[config.mk]
export PLATFORM = asap7
export DESIGN_NAME = sm_add_pipe
export DESIGN_NICKNAME = d
export VERILOG_FILES = /design/src/rtl/sm_add_pipe.sv
export SDC_FILE = /design/constraint.sdc
export NUM_CORES = 1
export LEC_CHECK = 0
export BUFFER_PORTS_ARGS = -buffer_cell BUFx2_ASAP7_75t_R
export CAP_MARGIN = 0
export CORE_ASPECT_RATIO = 1.4
export CORE_MARGIN = 0.5
export CORE_UTILIZATION = 50
export CORNER = BC
export CTS_BUF_LIST = BUFx4_ASAP7_75t_R BUFx8_ASAP7_75t_R BUFx16f_ASAP7_75t_R
export DETAILED_ROUTE_END_ITERATION = 10
export PLACE_DENSITY_LB_ADDON = 0.05
export SYNTH_ARGS = -nofsm -noshare
export SYNTH_HDL_FRONTEND = slang
export SYNTH_SLANG_ARGS = --single-unit
[constraint.sdc]
# times in ps, capacitances in fF
create_clock -name clk -period 475 [get_ports clk]
set_input_delay 23.75 -clock clk [delete_from_list [all_inputs] [get_ports clk]]
set_output_delay 23.75 -clock clk [all_outputs]
set_load 0.5 [all_outputs]
[src/rtl/sm_add_pipe.sv]
// Two-stage sign-magnitude adder with valid/ready handshakes on both sides.
// Stage 1 holds the 34-bit two's-complement sum, stage 2 the sign-magnitude result.
module sm_add_pipe #(
  parameter int CNT_W = 16
) (
  input  logic             clk,
  input  logic             rst,
  input  logic             in_valid,
  output logic             in_ready,
  input  logic [31:0]      A_out,
  input  logic [31:0]      B_out,
  input  logic [1:0]       c,
  output logic             out_valid,
  input  logic             out_ready,
  output logic [32:0]      R,
  output logic             ovf,
  output logic             ovf_sticky,
  input  logic             ovf_clr,
  output logic [CNT_W-1:0] op_cnt
);

  logic        s1_valid;
  logic [33:0] s1_sum;
  logic        s2_load;
  logic        out_xfer;
  logic [33:0] ext_a, ext_b, op_a, op_b;
  logic        sum_neg;
  logic [32:0] mag;

  assign ext_a = {2'b00, A_out};
  assign ext_b = {2'b00, B_out};
  assign op_a  = c[1] ? (34'd0 - ext_a) : ext_a;
  assign op_b  = c[0] ? (34'd0 - ext_b) : ext_b;

  // Stage 2 frees up whenever it is empty or being drained this cycle.
  assign s2_load  = !out_valid || out_ready;
  assign in_ready = !s1_valid || s2_load;
  assign out_xfer = out_valid && out_ready;

  // The sum spans +/-(2^33-2), so the low 33 bits negate cleanly.
  assign sum_neg = s1_sum[33];
  assign mag     = sum_neg ? (33'd0 - s1_sum[32:0]) : s1_sum[32:0];

  always_ff @(posedge clk or posedge rst) begin
    if (rst) begin
      s1_valid   <= 1'b0;
      s1_sum     <= '0;
      out_valid  <= 1'b0;
      R          <= '0;
      ovf        <= 1'b0;
      ovf_sticky <= 1'b0;
      op_cnt     <= '0;
    end else begin
      if (in_ready) begin
        s1_valid <= in_valid;
        if (in_valid) s1_sum <= op_a + op_b;
      end
      if (s2_load) begin
        out_valid <= s1_valid;
        if (s1_valid) begin
          R   <= {sum_neg & (mag != 33'd0), mag[31:0]};
          ovf <= mag[32];
        end
      end
      if (out_xfer) op_cnt <= op_cnt + CNT_W'(1);
      // A delivered overflow outranks a simultaneous clear.
      if (out_xfer && ovf)  ovf_sticky <= 1'b1;
      else if (ovf_clr)     ovf_sticky <= 1'b0;
    end
  end

endmodule

==> metrics.txt, run 1 <==
# TYPE chip_impl_metric gauge
chip_impl_info{name="outcome",value="finished, final reports clean"} 1
chip_impl_info{name="clock_root_buffer_master",value="BUFx4_ASAP7_75t_R"} 1
chip_impl_metric{name="worst_slew_margin_rel",unit=""} 0.4545
chip_impl_metric{name="via_per_inst",unit=""} 6.932
chip_impl_info{name="rsz_0062_raised_after_global_routing",value="false"} 1
chip_impl_info{name="cts_tree",value="done"} 1
chip_impl_metric{name="crit_fanout",unit=""} 7
chip_impl_metric{name="finish.cell_count_without_fillers",unit=""} 1314
chip_impl_metric{name="via_count_of_the_first_global_routing_pass",unit=""} 8422
chip_impl_metric{name="synth.distinct_cells",unit=""} 44
chip_impl_metric{name="placed_cell_area",unit="sq um"} 144.1
chip_impl_info{name="holdPathEnd",value="s1_valid$_DFFE_PP0P_"} 1
chip_impl_metric{name="drt_first_iter_violations",unit=""} 233
chip_impl_metric{name="overflow_left_after_global_routing",unit=""} 0
chip_impl_metric{name="multi_input_area",unit="sq um"} 90.63
chip_impl_metric{name="worstHoldPathCells",unit=""} 4
chip_impl_metric{name="synth_area",unit="sq um"} 130.1
chip_impl_info{name="slowest_stage",value="DFFASRHQNx1_ASAP7_75t_R"} 1
chip_impl_metric{name="numClockSinks",unit=""} 87
chip_impl_metric{name="final_area",unit="sq um"} 146.1
chip_impl_metric{name="fin_crit",unit="ps"} 386.8
chip_impl_metric{name="report.final.slew_viol_count",unit=""} 0
chip_impl_metric{name="timing.final.setup_violations",unit=""} 0
chip_impl_metric{name="worst-slew-pin-transition",unit="ps"} 174.6
chip_impl_metric{name="ctsHtreeMaxLevel",unit=""} 3
chip_impl_metric{name="gpl.final_weighted_congestion",unit=""} 0.5677
chip_impl_metric{name="ir_drop",unit="uV"} 2885
chip_impl_metric{name="dpl_hpwl",unit="um"} 2005
chip_impl_metric{name="p_per_area",unit="nW/um^2"} 9242
chip_impl_metric{name="critPathRequiredTime",unit="ps"} 511
chip_impl_metric{name="grt_start_max_net_pins",unit=""} 52
chip_impl_info{name="yosys-top-cells-count",value="87 x DFFASRHQNx1_ASAP7_75t_R, 77 x OA21x2_ASAP7_75t_R, 76 x XOR2x2_ASAP7_75t_R, 72 x AO21x1_ASAP7_75t_R, 71 x INVx1_ASAP7_75t_R"} 1
chip_impl_info{name="type_of_the_worst_setup_path",value="reg -> reg"} 1
chip_impl_metric{name="drc",unit=""} 0
chip_impl_metric{name="achievable-frequency",unit="MHz"} 2585
chip_impl_metric{name="via_count",unit=""} 9109
chip_impl_info{name="netlist_top_cells_area",value="DFFASRHQNx1_ASAP7_75t_R 25%, XOR2x2_ASAP7_75t_R 9.4%, XNOR2x2_ASAP7_75t_R 7.4%, OA21x2_ASAP7_75t_R 6.0%, AO21x1_ASAP7_75t_R 4.8%"} 1
chip_impl_metric{name="area.sequential",unit="sq um"} 32.98
chip_impl_metric{name="drt_first_pass_iters",unit=""} 4
chip_impl_info{name="cpMostUsedCell",value="AND5x2_ASAP7_75t_R"} 1
chip_impl_info{name="critical_path.reg2reg.endpoint",value="ovf$_DFFE_PP0P_"} 1
chip_impl_metric{name="routed_wire_length_per_instance",unit="um"} 1.832
chip_impl_metric{name="die_boundary_width",unit="um"} 14.63
chip_impl_metric{name="grt_pass1_wl",unit="um"} 3923
chip_impl_metric{name="async_set_or_reset_register_ratio_after_synthesis",unit=""} 1.000
chip_impl_metric{name="placedCellCount",unit=""} 1292
chip_impl_metric{name="fin_tns_setup",unit="ps"} 0
chip_impl_metric{name="reg2reg_setup_slack",unit="ps"} 88
chip_impl_metric{name="ys.warnings.count",unit=""} 1
chip_impl_metric{name="grt_util_all_layers",unit=""} 0.1008
chip_impl_metric{name="max_cap_viol_count",unit=""} 0
chip_impl_metric{name="worst_slack",unit="ps"} 88.17
chip_impl_metric{name="cts_buffers",unit=""} 9
chip_impl_metric{name="insertedDiodeCount",unit=""} 0
chip_impl_metric{name="clk_latency",unit="ps"} 49
chip_impl_metric{name="timing.final.crit_share",unit=""} 0.8144
chip_impl_metric{name="design.core.area",unit="sq um"} 256.2
chip_impl_metric{name="nets",unit=""} 1242
chip_impl_info{name="yosys_most_used_dff",value="DFFASRHQNx1_ASAP7_75t_R"} 1
chip_impl_metric{name="synth.yosys.seq_area_share",unit=""} 0.2536
chip_impl_metric{name="synthDominantCellAreaShare",unit=""} 0.2536
chip_impl_metric{name="initial_core_util",unit=""} 0.5077
chip_impl_metric{name="floorplan.rows",unit=""} 70
chip_impl_metric{name="synth_seq_cells",unit=""} 87
chip_impl_metric{name="fin_worst_hold_slack",unit="ps"} 6.057
chip_impl_metric{name="detail-route-antenna-nets",unit=""} 0
chip_impl_metric{name="count_of_boundary_i_o_pins",unit=""} 124
chip_impl_metric{name="wirelength",unit="um"} 2407
chip_impl_metric{name="syn2layout_area_growth",unit="%"} 12.35
chip_impl_metric{name="timing_hold_violations_final",unit=""} 0
chip_impl_metric{name="syn-instance-count",unit=""} 978
chip_impl_metric{name="critical-path-max-stage-delay",unit="ps"} 64
chip_impl_metric{name="worst_r2r_path_depth",unit=""} 11
chip_impl_info{name="critical_path.endpoint_type",value="flop"} 1
chip_impl_metric{name="avgSynthCellArea",unit="sq um"} 0.1330
chip_impl_metric{name="leakagePower",unit="nW"} 87.44
chip_impl_info{name="r2r_start",value="s1_sum[0]$_DFFE_PP0P_"} 1
chip_impl_metric{name="clock_tree.buffer_depth",unit=""} 2
chip_impl_info{name="holdCritStartpoint",value="in_valid"} 1
chip_impl_info{name="yosysMostFrequentCell",value="DFFASRHQNx1_ASAP7_75t_R"} 1
chip_impl_metric{name="chipHeight",unit="um"} 20.08
chip_impl_metric{name="fin_worst_skew",unit="ps"} 3.305
chip_impl_metric{name="fp.dieArea",unit="sq um"} 293.8
chip_impl_info{name="crit_path_cell_trace",value="AND5x2 -> AND5x2 -> AND5x2 -> AND3x1 -> AND5x1 -> AND5x2 -> AND3x1 -> AND4x1 -> NOR2x1 -> XNOR2x1 -> AO21x2"} 1
chip_impl_info{name="critPathTopFamily",value="simple AND/OR/NAND/NOR gates"} 1
chip_impl_info{name="worst_setup_path_start_kind",value="flop"} 1
chip_impl_metric{name="cts.clk_slew.worst_paths",unit="ps"} 20
chip_impl_metric{name="post_route_cells_drive_above_1_share",unit=""} 0.4617
chip_impl_metric{name="worstPathArrival",unit="ps"} 423
chip_impl_metric{name="worst_path_buf_inv",unit=""} 0
chip_impl_metric{name="num-fill-cells",unit=""} 1482
chip_impl_metric{name="dpl_worst_slack",unit="ps"} 65.88
chip_impl_info{name="min_path_type",value="in -> reg"} 1
chip_impl_metric{name="io_buffers",unit=""} 123
chip_impl_info{name="synthDominantAreaCellType",value="DFFASRHQNx1_ASAP7_75t_R"} 1
chip_impl_metric{name="cts_setup_buffers",unit=""} 0
-- sequential cells by signal, summed over array words and instances, names as in the netlist --
name        count
op_cnt         16
ovf_sticky      1
R              33
out_valid       1
s1_sum         34
s1_valid        1
ovf             1
-- per-layer routing --
layer,vias up,wire length [um],global-route usage
M7,-,0,0
M6,0,0,0
M5,0,52,0.02188
M4,62,109,0.01526
M3,318,1296,0.2223
M2,4996,948,0.2281
M1,3733,-,-
-- worst register-to-register path, stage delays in order (launching register included) --
cell	delay, ps
DFFASRHQNx1_ASAP7_75t_R	64
AND5x2_ASAP7_75t_R	37
AND5x2_ASAP7_75t_R	35
AND5x2_ASAP7_75t_R	37
AND3x1_ASAP7_75t_R	28
AND5x1_ASAP7_75t_R	35
AND5x2_ASAP7_75t_R	38
AND3x1_ASAP7_75t_R	28
AND4x1_ASAP7_75t_R	32
NOR2x1_ASAP7_75t_R	14
XNOR2x1_ASAP7_75t_R	11
AO21x2_ASAP7_75t_R	17
-- repair_timing --
action                                  CTS  global route
hold buffers                              6             0
endpoints found under the setup margin    0             0
resized for setup                         0             0
endpoints found under the hold margin     3             0
-- placed cells by master (no fill, tap or decap), drive strengths merged --
master     netlist  layout
OA22             2       2
AOI21           18      18
OR4             45      45
OR3             45      45
TIEHI            1      87
OR5              9       9
XOR2            77      77
AND2            67      67
XNOR2           63      63
AO22             1       1
OA33             1       1
AOI22            3       3
AO31             3       3
AND4            14      14
OA21            77      77
AND3            36      36
OA211           14      14
AOI211          10      10
BUF             41     146
AND5             7       7
NAND3            2       2
AO211            3       3
OR2             36      36
OAI21           30      30
OAI22            3       3
NOR3             8       8
NOR2            30      30
DFFASRHQN       87      87
INV             71      76
AO221            3       3
AO21            74      74
OA31            21      21
FA               2       2
MAJ             21      21
AO32             5       5
NAND2           48      48
-- per-stage QoR --
stage | util | power, mW
floorplan | - | 1.072
global route | 0.5705 | 1.405
global placement | 0.5626 | 1.197
detailed placement | 0.5626 | 1.201
CTS | 0.5705 | 1.361
finish | 0.5705 | 1.351
-- power by group --
| group | internal, mW | switching, mW |
|---|---|---|
| logic | 0.418 | 0.305 |
| registers | 0.380 | 0.0871 |
| clock network | 0.0653 | 0.0949 |
-- kinds of logic (layout without fill, tap and decap cells) --
| family | Yosys count | after routing | share of synthesized area |
|---|---|---|---|
| flops | 87 | 87 | 0.2536 |
| xor+xnor | 140 | 140 | 0.1731 |
| buf+inv | 112 | 222 | 0.04932 |
| simple gates | 347 | 347 | 0.2549 |
| other cells | 1 | 87 | 0.0003363 |
| compound gates | 268 | 268 | 0.2445 |
| fa+ha+maj | 23 | 23 | 0.02432 |
-- final cells by class --
class                           instances  area share
Multi-Input combinational cell        778      0.6202
Sequential cell                        87      0.2257
Timing Repair Buffer                  135     0.06794
Tap cell                              140     0.02794
Tie cell                               87     0.02604
Inverter                               71     0.02135
Clock buffer                           11    0.008181
Clock inverter                          5    0.002694
-- worst max-delay path by stage --
stage,from,endpoint,slack (ps),cells past startpoint
3_3_place_gp,B_out[0],s1_sum[32]$_DFFE_PP0P_,71,14
2_1_floorplan,B_out[1],s1_sum[32]$_DFFE_PP0P_,107,15
4_1_cts,s1_sum[0]$_DFFE_PP0P_,ovf$_DFFE_PP0P_,88,11
3_5_place_dp,B_out[0],s1_sum[32]$_DFFE_PP0P_,66,14
5_1_grt,s1_sum[0]$_DFFE_PP0P_,ovf$_DFFE_PP0P_,78,11
6_report,s1_sum[0]$_DFFE_PP0P_,ovf$_DFFE_PP0P_,88,11
Note: power is estimated with default switching activity, not from simulation.
==> run 2: changes to the inputs <==
Clock period 475 ps to 360 ps, I/O delays scaled along.
==> metrics.txt, run 2 (synthesized netlist as in run 1, its figures left out) <==
# TYPE chip_impl_metric gauge
chip_impl_metric{name="final_area",unit="sq um"} 153.3
chip_impl_metric{name="clock_tree.buffer_depth",unit=""} 2
chip_impl_metric{name="cp.depth",unit=""} 11
chip_impl_info{name="grt_most_used_layer",value="M3"} 1
chip_impl_metric{name="achievable-frequency",unit="MHz"} 2831
chip_impl_metric{name="swShare",unit=""} 0.3579
chip_impl_info{name="type_of_the_worst_setup_path",value="reg -> reg"} 1
chip_impl_metric{name="detail-route-antenna-nets",unit=""} 0
chip_impl_metric{name="finish.cell_count_without_fillers",unit=""} 1395
chip_impl_info{name="worst_setup_path_start_kind",value="flop"} 1
chip_impl_info{name="top_regs",value="s1_sum (34), R (33), op_cnt (16)"} 1
chip_impl_metric{name="grt_pass1_wl",unit="um"} 4023
chip_impl_metric{name="leakagePower",unit="nW"} 93.95
chip_impl_metric{name="p_per_area",unit="nW/um^2"} 11980
chip_impl_info{name="cpMostUsedCell",value="AND5x2_ASAP7_75t_R"} 1
chip_impl_metric{name="switching_power_summed_over_all_nets",unit="mW"} 0.6574
chip_impl_info{name="most_frequent_standard_cell_in_the_layout_excluding_fill_and_tap_cells",value="BUFx2_ASAP7_75t_R"} 1
chip_impl_metric{name="m3_usage",unit=""} 0.2335
chip_impl_metric{name="cts.clk_slew.worst_paths",unit="ps"} 20
chip_impl_metric{name="routed_wire_length_per_instance",unit="um"} 1.748
chip_impl_metric{name="post_route_cells_drive_above_1_share",unit=""} 0.4980
chip_impl_metric{name="clock_share_of_power",unit=""} 0.116
chip_impl_info{name="min_path_type",value="in -> async"} 1
chip_impl_metric{name="cts_buffers",unit=""} 9
chip_impl_metric{name="pwr-share-seq",unit=""} 0.331
chip_impl_metric{name="fin_worst_skew",unit="ps"} 3.869
chip_impl_metric{name="worstPathArrival",unit="ps"} 389
chip_impl_info{name="outcome",value="finished, final reports clean"} 1
chip_impl_metric{name="design.core.area",unit="sq um"} 256.2
chip_impl_metric{name="grt_start_max_net_pins",unit=""} 65
chip_impl_info{name="cts_tree",value="done"} 1
chip_impl_metric{name="io_buffers",unit=""} 123
chip_impl_metric{name="via_count_of_the_first_global_routing_pass",unit=""} 8909
chip_impl_info{name="mostFrequentLayoutCells",value="133 x BUFx2_ASAP7_75t_R, 87 x DFFASRHQNx1_ASAP7_75t_R, 87 x TIEHIx1_ASAP7_75t_R, 81 x BUFx3_ASAP7_75t_R, 77 x OA21x2_ASAP7_75t_R"} 1
chip_impl_metric{name="num-fill-cells",unit=""} 1513
chip_impl_metric{name="clk_latency",unit="ps"} 49
chip_impl_info{name="crit_path_cell_trace",value="AND5x2 -> AND5x2 -> AND5x2 -> AND3x2 -> AND5x1 -> AND5x2 -> AND3x2 -> AND4x1 -> NOR2x1 -> XNOR2x1 -> AO21x2"} 1
chip_impl_info{name="registers.top_by_ff_count",value="s1_sum"} 1
chip_impl_metric{name="post-route-util",unit=""} 0.5986
chip_impl_metric{name="floorplan.rows",unit=""} 70
chip_impl_metric{name="nets",unit=""} 1323
chip_impl_metric{name="crit_fanout",unit=""} 5
chip_impl_metric{name="critical-path-max-stage-delay",unit="ps"} 46
chip_impl_metric{name="syn2layout_area_growth",unit="%"} 17.89
chip_impl_metric{name="worst_slack",unit="ps"} 6.750
chip_impl_metric{name="gpl.final_weighted_congestion",unit=""} 0.5699
chip_impl_metric{name="grt_util_all_layers",unit=""} 0.1024
chip_impl_metric{name="gr_util_m2",unit=""} 0.2276
chip_impl_metric{name="wirelength",unit="um"} 2439
chip_impl_metric{name="worst_r2r_path_depth",unit=""} 11
chip_impl_metric{name="chipHeight",unit="um"} 20.08
chip_impl_metric{name="max_cap_viol_count",unit=""} 0
chip_impl_info{name="rsz_0062_raised_after_global_routing",value="false"} 1
chip_impl_metric{name="via_per_inst",unit=""} 6.788
chip_impl_metric{name="drt_first_iter_violations",unit=""} 148
chip_impl_metric{name="ir_drop",unit="uV"} 3514
chip_impl_info{name="critical_path.endpoint_type",value="flop"} 1
chip_impl_metric{name="overflow_left_after_global_routing",unit=""} 0
chip_impl_info{name="clock_root_buffer_master",value="BUFx4_ASAP7_75t_R"} 1
chip_impl_metric{name="worst-slew-pin-transition",unit="ps"} 216.9
chip_impl_metric{name="insertedDiodeCount",unit=""} 0
chip_impl_metric{name="drt_first_pass_iters",unit=""} 4
chip_impl_metric{name="combPwrFrac",unit=""} 0.553
chip_impl_metric{name="ctsHtreeMaxLevel",unit=""} 3
chip_impl_info{name="slowest_stage",value="DFFASRHQNx1_ASAP7_75t_R"} 1
chip_impl_metric{name="timing_hold_violations_final",unit=""} 0
chip_impl_metric{name="numClockSinks",unit=""} 87
chip_impl_metric{name="via_count",unit=""} 9469
chip_impl_metric{name="placedCellCount",unit=""} 1369
chip_impl_metric{name="timing.final.crit_share",unit=""} 0.9812
chip_impl_metric{name="dpl_worst_slack",unit="ps"} -0.4591
chip_impl_metric{name="critPathRequiredTime",unit="ps"} 395
chip_impl_metric{name="largest_reg_flops",unit=""} 34
chip_impl_metric{name="drc",unit=""} 0
chip_impl_metric{name="m4_usage",unit=""} 0.01036
chip_impl_metric{name="reg2reg_setup_slack",unit="ps"} 7
chip_impl_metric{name="fin_crit",unit="ps"} 353.2
chip_impl_metric{name="worst_slew_margin_rel",unit=""} 0.3222
chip_impl_metric{name="fp.dieArea",unit="sq um"} 293.8
chip_impl_metric{name="report.final.slew_viol_count",unit=""} 0
chip_impl_metric{name="count_of_boundary_i_o_pins",unit=""} 124
chip_impl_metric{name="internal-power",unit="mW"} 1.180
chip_impl_metric{name="die_boundary_width",unit="um"} 14.63
chip_impl_metric{name="timing.final.setup_violations",unit=""} 0
chip_impl_metric{name="worst_path_buf_inv",unit=""} 0
chip_impl_metric{name="initial_core_util",unit=""} 0.5077
chip_impl_info{name="critPathTopFamily",value="simple AND/OR/NAND/NOR gates"} 1
chip_impl_metric{name="placed_cell_area",unit="sq um"} 151.0
chip_impl_metric{name="dpl_hpwl",unit="um"} 2069
[run 2: worst paths after layout]
kind / start / endpoint
setup / recovery: s1_sum[3]$_DFFE_PP0P_ / ovf$_DFFE_PP0P_
min in group clk: ovf_clr / ovf_sticky$_DFFE_PP0P_
setup reg to reg: s1_sum[3]$_DFFE_PP0P_ / ovf$_DFFE_PP0P_
hold reg to reg: s1_sum[8]$_DFFE_PP0P_ / s1_sum[8]$_DFFE_PP0P_
max in group asynchronous: rst / s1_sum[31]$_DFFE_PP0P_
hold / removal: rst / op_cnt[5]$_DFFE_PP0P_
[run 2: layer usage]
metal	up-vias	part of all wire	routed length, um
M5	0	0.017	42
M2	5239	0.39	949
M6	0	0	0
M4	49	0.041	99
M3	285	0.55	1347
M1	3896	-	-
M7	-	0	0
[run 2: power by group through the flow]
stage	logic (mW)	registers, mW	clock network, mW
after global placement	1.01	0.618	0
after global routing	1.06	0.616	0.228
after detailed placement	1.02	0.619	0
after floorplan	0.801	0.613	0
final	1.02	0.608	0.213
after CTS	1.02	0.609	0.218
[run 2: area by class of cell]
class                           instances  area [sq um]  area share
Multi-Input combinational cell        778         90.66      0.5912
Clock buffer                           10         1.094    0.007131
Sequential cell                        87         32.98      0.2151
Tie cell                               87         3.805     0.02482
Timing Repair Buffer                  216         17.07      0.1113
Clock inverter                          6        0.5249    0.003423
Tap cell                              140         4.082     0.02662
Inverter                               71         3.120     0.02035
[run 2: through the flow]
step,hold WS (ps),setup TNS (ps),power (mW)
6_report,5.421,0,1.837
5_1_grt,4.224,0,1.908
4_1_cts,3.941,0,1.849
3_5_place_dp,24.36,-0.4591,1.636
3_3_place_gp,24.29,0,1.630
2_1_floorplan,12.11,-2.533,1.414
[run 2: worst reg2reg max path: stages, from the launching register on]
cell and delay [ps]:
DFFASRHQNx1_ASAP7_75t_R 46, AND5x2_ASAP7_75t_R 36, AND5x2_ASAP7_75t_R 35, AND5x2_ASAP7_75t_R 32
AND3x2_ASAP7_75t_R 26, AND5x1_ASAP7_75t_R 34, AND5x2_ASAP7_75t_R 32, AND3x2_ASAP7_75t_R 25
AND4x1_ASAP7_75t_R 31, NOR2x1_ASAP7_75t_R 14, XNOR2x1_ASAP7_75t_R 12, AO21x2_ASAP7_75t_R 18
[run 2: repair_timing]
item	CTS	global route
hold buffers	10	0
endpoints found under the setup margin	0	1
setup buffers	0	0
gates resized for setup	0	2
endpoints found under the hold margin	28	0
==> run 3: changes to the inputs <==
Settings changed: ABC_CLOCK_PERIOD_IN_PS set to 360, CORE_ASPECT_RATIO 1.4 to unset.
==> metrics.txt, run 3 (synthesized netlist as in run 1, its figures left out) <==
# TYPE chip_impl_metric gauge
chip_impl_metric{name="cts_setup_buffers",unit=""} 0
chip_impl_metric{name="combPwrFrac",unit=""} 0.548
chip_impl_info{name="cts_tree",value="done"} 1
chip_impl_metric{name="fin_worst_hold_slack",unit="ps"} 0.5797
chip_impl_metric{name="io_buffers",unit=""} 123
chip_impl_metric{name="p_per_area",unit="nW/um^2"} 12120
chip_impl_metric{name="timing.final.crit_share",unit=""} 0.9793
chip_impl_metric{name="grt_pass1_wl",unit="um"} 4104
chip_impl_info{name="mostFrequentLayoutCells",value="131 x BUFx2_ASAP7_75t_R, 87 x DFFASRHQNx1_ASAP7_75t_R, 87 x TIEHIx1_ASAP7_75t_R, 77 x OA21x2_ASAP7_75t_R, 76 x XOR2x2_ASAP7_75t_R"} 1
chip_impl_metric{name="drt_first_iter_violations",unit=""} 164
chip_impl_metric{name="floorplan.rows",unit=""} 59
chip_impl_metric{name="report.final.slew_viol_count",unit=""} 0
chip_impl_metric{name="clock_share_of_power",unit=""} 0.121
chip_impl_metric{name="wirelength",unit="um"} 2431
chip_impl_metric{name="via_count_of_the_first_global_routing_pass",unit=""} 8740
chip_impl_metric{name="drt_first_pass_iters",unit=""} 3
chip_impl_metric{name="largest_reg_flops",unit=""} 34
chip_impl_metric{name="max_cap_viol_count",unit=""} 0
chip_impl_info{name="grt_most_used_layer",value="M2"} 1
chip_impl_metric{name="drc",unit=""} 0
chip_impl_metric{name="critical-path-max-stage-delay",unit="ps"} 47
chip_impl_metric{name="design.core.area",unit="sq um"} 255.5
chip_impl_metric{name="fin_crit",unit="ps"} 352.6
chip_impl_metric{name="worstPathArrival",unit="ps"} 388
chip_impl_metric{name="post_cts_resize_count",unit=""} 0
chip_impl_metric{name="nets",unit=""} 1316
chip_impl_metric{name="finish.cell_count_without_fillers",unit=""} 1366
chip_impl_metric{name="gpl.final_weighted_congestion",unit=""} 0.5437
chip_impl_metric{name="detail-route-antenna-nets",unit=""} 0
chip_impl_metric{name="worst-slew-pin-transition",unit="ps"} 143.8
chip_impl_metric{name="timing_hold_violations_final",unit=""} 0
chip_impl_metric{name="post-route-util",unit=""} 0.5961
chip_impl_metric{name="chipHeight",unit="um"} 17.13
chip_impl_info{name="clock_root_buffer_master",value="BUFx4_ASAP7_75t_R"} 1
chip_impl_metric{name="via_per_inst",unit=""} 6.957
chip_impl_info{name="type_of_the_worst_setup_path",value="reg -> reg"} 1
chip_impl_metric{name="internal-power",unit="mW"} 1.192
chip_impl_metric{name="fp.dieArea",unit="sq um"} 293.4
chip_impl_metric{name="area.sequential",unit="sq um"} 32.98
chip_impl_metric{name="worst_slew_margin_rel",unit=""} 0.5507
chip_impl_metric{name="via_count",unit=""} 9503
chip_impl_metric{name="insertedDiodeCount",unit=""} 0
chip_impl_metric{name="count_of_boundary_i_o_pins",unit=""} 124
chip_impl_metric{name="gr_util_m2",unit=""} 0.2627
chip_impl_metric{name="achievable-frequency",unit="MHz"} 2836
chip_impl_metric{name="cts_buffers",unit=""} 9
chip_impl_metric{name="clk_latency",unit="ps"} 49
chip_impl_metric{name="holdBufCountCts",unit=""} 8
chip_impl_metric{name="swShare",unit=""} 0.3545
chip_impl_info{name="slowest_stage",value="DFFASRHQNx1_ASAP7_75t_R"} 1
chip_impl_metric{name="crit_fanout",unit=""} 4
chip_impl_metric{name="grt_util_all_layers",unit=""} 0.1014
chip_impl_metric{name="grt_start_max_net_pins",unit=""} 88
chip_impl_info{name="critical_path.endpoint_type",value="flop"} 1
chip_impl_metric{name="post_route_cells_drive_above_1_share",unit=""} 0.4936
chip_impl_metric{name="fin_worst_skew",unit="ps"} 3.718
chip_impl_info{name="min_path_type",value="in -> async"} 1
chip_impl_metric{name="routed_wire_length_per_instance",unit="um"} 1.780
chip_impl_metric{name="ctsHtreeMaxLevel",unit=""} 3
chip_impl_metric{name="m4_usage",unit=""} 0.01366
chip_impl_metric{name="clock_tree.buffer_depth",unit=""} 2
chip_impl_info{name="crit_path_cell_trace",value="AND5x2 -> AND5x2 -> AND5x2 -> AND3x1 -> AND5x1 -> AND5x2 -> AND3x1 -> AND4x1 -> NOR2x1 -> XNOR2x1 -> AO21x2"} 1
chip_impl_metric{name="placedCellCount",unit=""} 1342
chip_impl_info{name="worst_setup_path_start_kind",value="flop"} 1
chip_impl_metric{name="pwr-share-seq",unit=""} 0.330
chip_impl_metric{name="switching_power_summed_over_all_nets",unit="mW"} 0.6546
chip_impl_info{name="top_regs",value="s1_sum (34), R (33), op_cnt (16)"} 1
chip_impl_metric{name="leakagePower",unit="nW"} 93.84
chip_impl_info{name="registers.top_by_ff_count",value="s1_sum"} 1
chip_impl_metric{name="timing.final.setup_violations",unit=""} 0
chip_impl_metric{name="dpl_hpwl",unit="um"} 2028
chip_impl_metric{name="syn2layout_area_growth",unit="%"} 17.09
chip_impl_metric{name="num-fill-cells",unit=""} 1485
chip_impl_info{name="most_frequent_standard_cell_in_the_layout_excluding_fill_and_tap_cells",value="BUFx2_ASAP7_75t_R"} 1
chip_impl_metric{name="m3_usage",unit=""} 0.1998
chip_impl_metric{name="die_boundary_width",unit="um"} 17.13
chip_impl_info{name="outcome",value="finished, final reports clean"} 1
chip_impl_metric{name="overflow_left_after_global_routing",unit=""} 0
chip_impl_metric{name="initial_core_util",unit=""} 0.5091
chip_impl_metric{name="ir_drop",unit="uV"} 5674
chip_impl_metric{name="multi_input_area",unit="sq um"} 90.63
chip_impl_metric{name="numClockSinks",unit=""} 87
chip_impl_info{name="rsz_0062_raised_after_global_routing",value="false"} 1
chip_impl_info{name="cpMostUsedCell",value="AND5x2_ASAP7_75t_R"} 1
chip_impl_metric{name="cts.clk_slew.worst_paths",unit="ps"} 21
chip_impl_metric{name="critPathRequiredTime",unit="ps"} 395
-- run 3: metrics by stage --
| stage | total power [mW] | instance area, sq um | setup slack (ps) | setup TNS (ps) |
|---|---|---|---|---|
| global route | 1.919 | 152.3 | 0.9597 | 0 |
| floorplan | 1.414 | 133.8 | -2.533 | -2.533 |
| finish | 1.846 | 152.3 | 7.439 | 0 |
| CTS | 1.857 | 152.3 | 7.511 | 0 |
| global placement | 1.628 | 150.0 | 1.000 | 0 |
| detailed placement | 1.635 | 150.0 | -1.971 | -1.971 |
-- run 3: worst max-delay path, delay by kind of cell (launching register included) --
kind / cells / cell delay, ps
simple gates: 9 / 261
compound gates: 1 / 18
flops: 1 / 47
xor+xnor: 1 / 11
-- run 3: path summary, 6_finish.rpt --
| path | end | slack, ps | cells after the start | from |
|---|---|---|---|---|
| max | ovf$_DFFE_PP0P_ | 7 | 11 | s1_sum[3]$_DFFE_PP0P_ |
| min | R[2]$_DFFE_PP0P_ | 0.6 | 4 | rst |
| max reg2reg | ovf$_DFFE_PP0P_ | 7 | 11 | s1_sum[3]$_DFFE_PP0P_ |
| min reg2reg | out_valid$_DFFE_PP0P_ | 40 | 1 | s1_valid$_DFFE_PP0P_ |
| max in group asynchronous | s1_sum[33]$_DFFE_PP0P_ | 314 | 4 | rst |
| min in group clk | out_valid$_DFFE_PP0P_ | 3 | 4 | out_ready |
-- run 3: per-layer routing --
metal | vias up | part of all wire | routed length, um
M4 | 46 | 0.051 | 124
M7 | - | 0 | 0
M3 | 366 | 0.49 | 1186
M5 | 0 | 0.016 | 39
M6 | 0 | 0 | 0
M2 | 5208 | 0.44 | 1080
M1 | 3883 | - | -
-- run 3: final cells by class --
type,instances,share of cell area
clock buffers,12,0.008999
clock inverters,4,0.002298
inverters,71,0.02049
multi-input cells,778,0.5951
flip-flops and latches,87,0.2165
well taps,118,0.02259
tie cells,87,0.02499
repair buffers,209,0.1090
-- run 3: power groups by stage --
stage	Sequential, mW	Clock, mW	Combinational [mW]
after global routing	0.618	0.238	1.06
final	0.610	0.224	1.01
after floorplan	0.613	0	0.801
after CTS	0.610	0.228	1.02
after detailed placement	0.620	0	1.01
after global placement	0.619	0	1.01
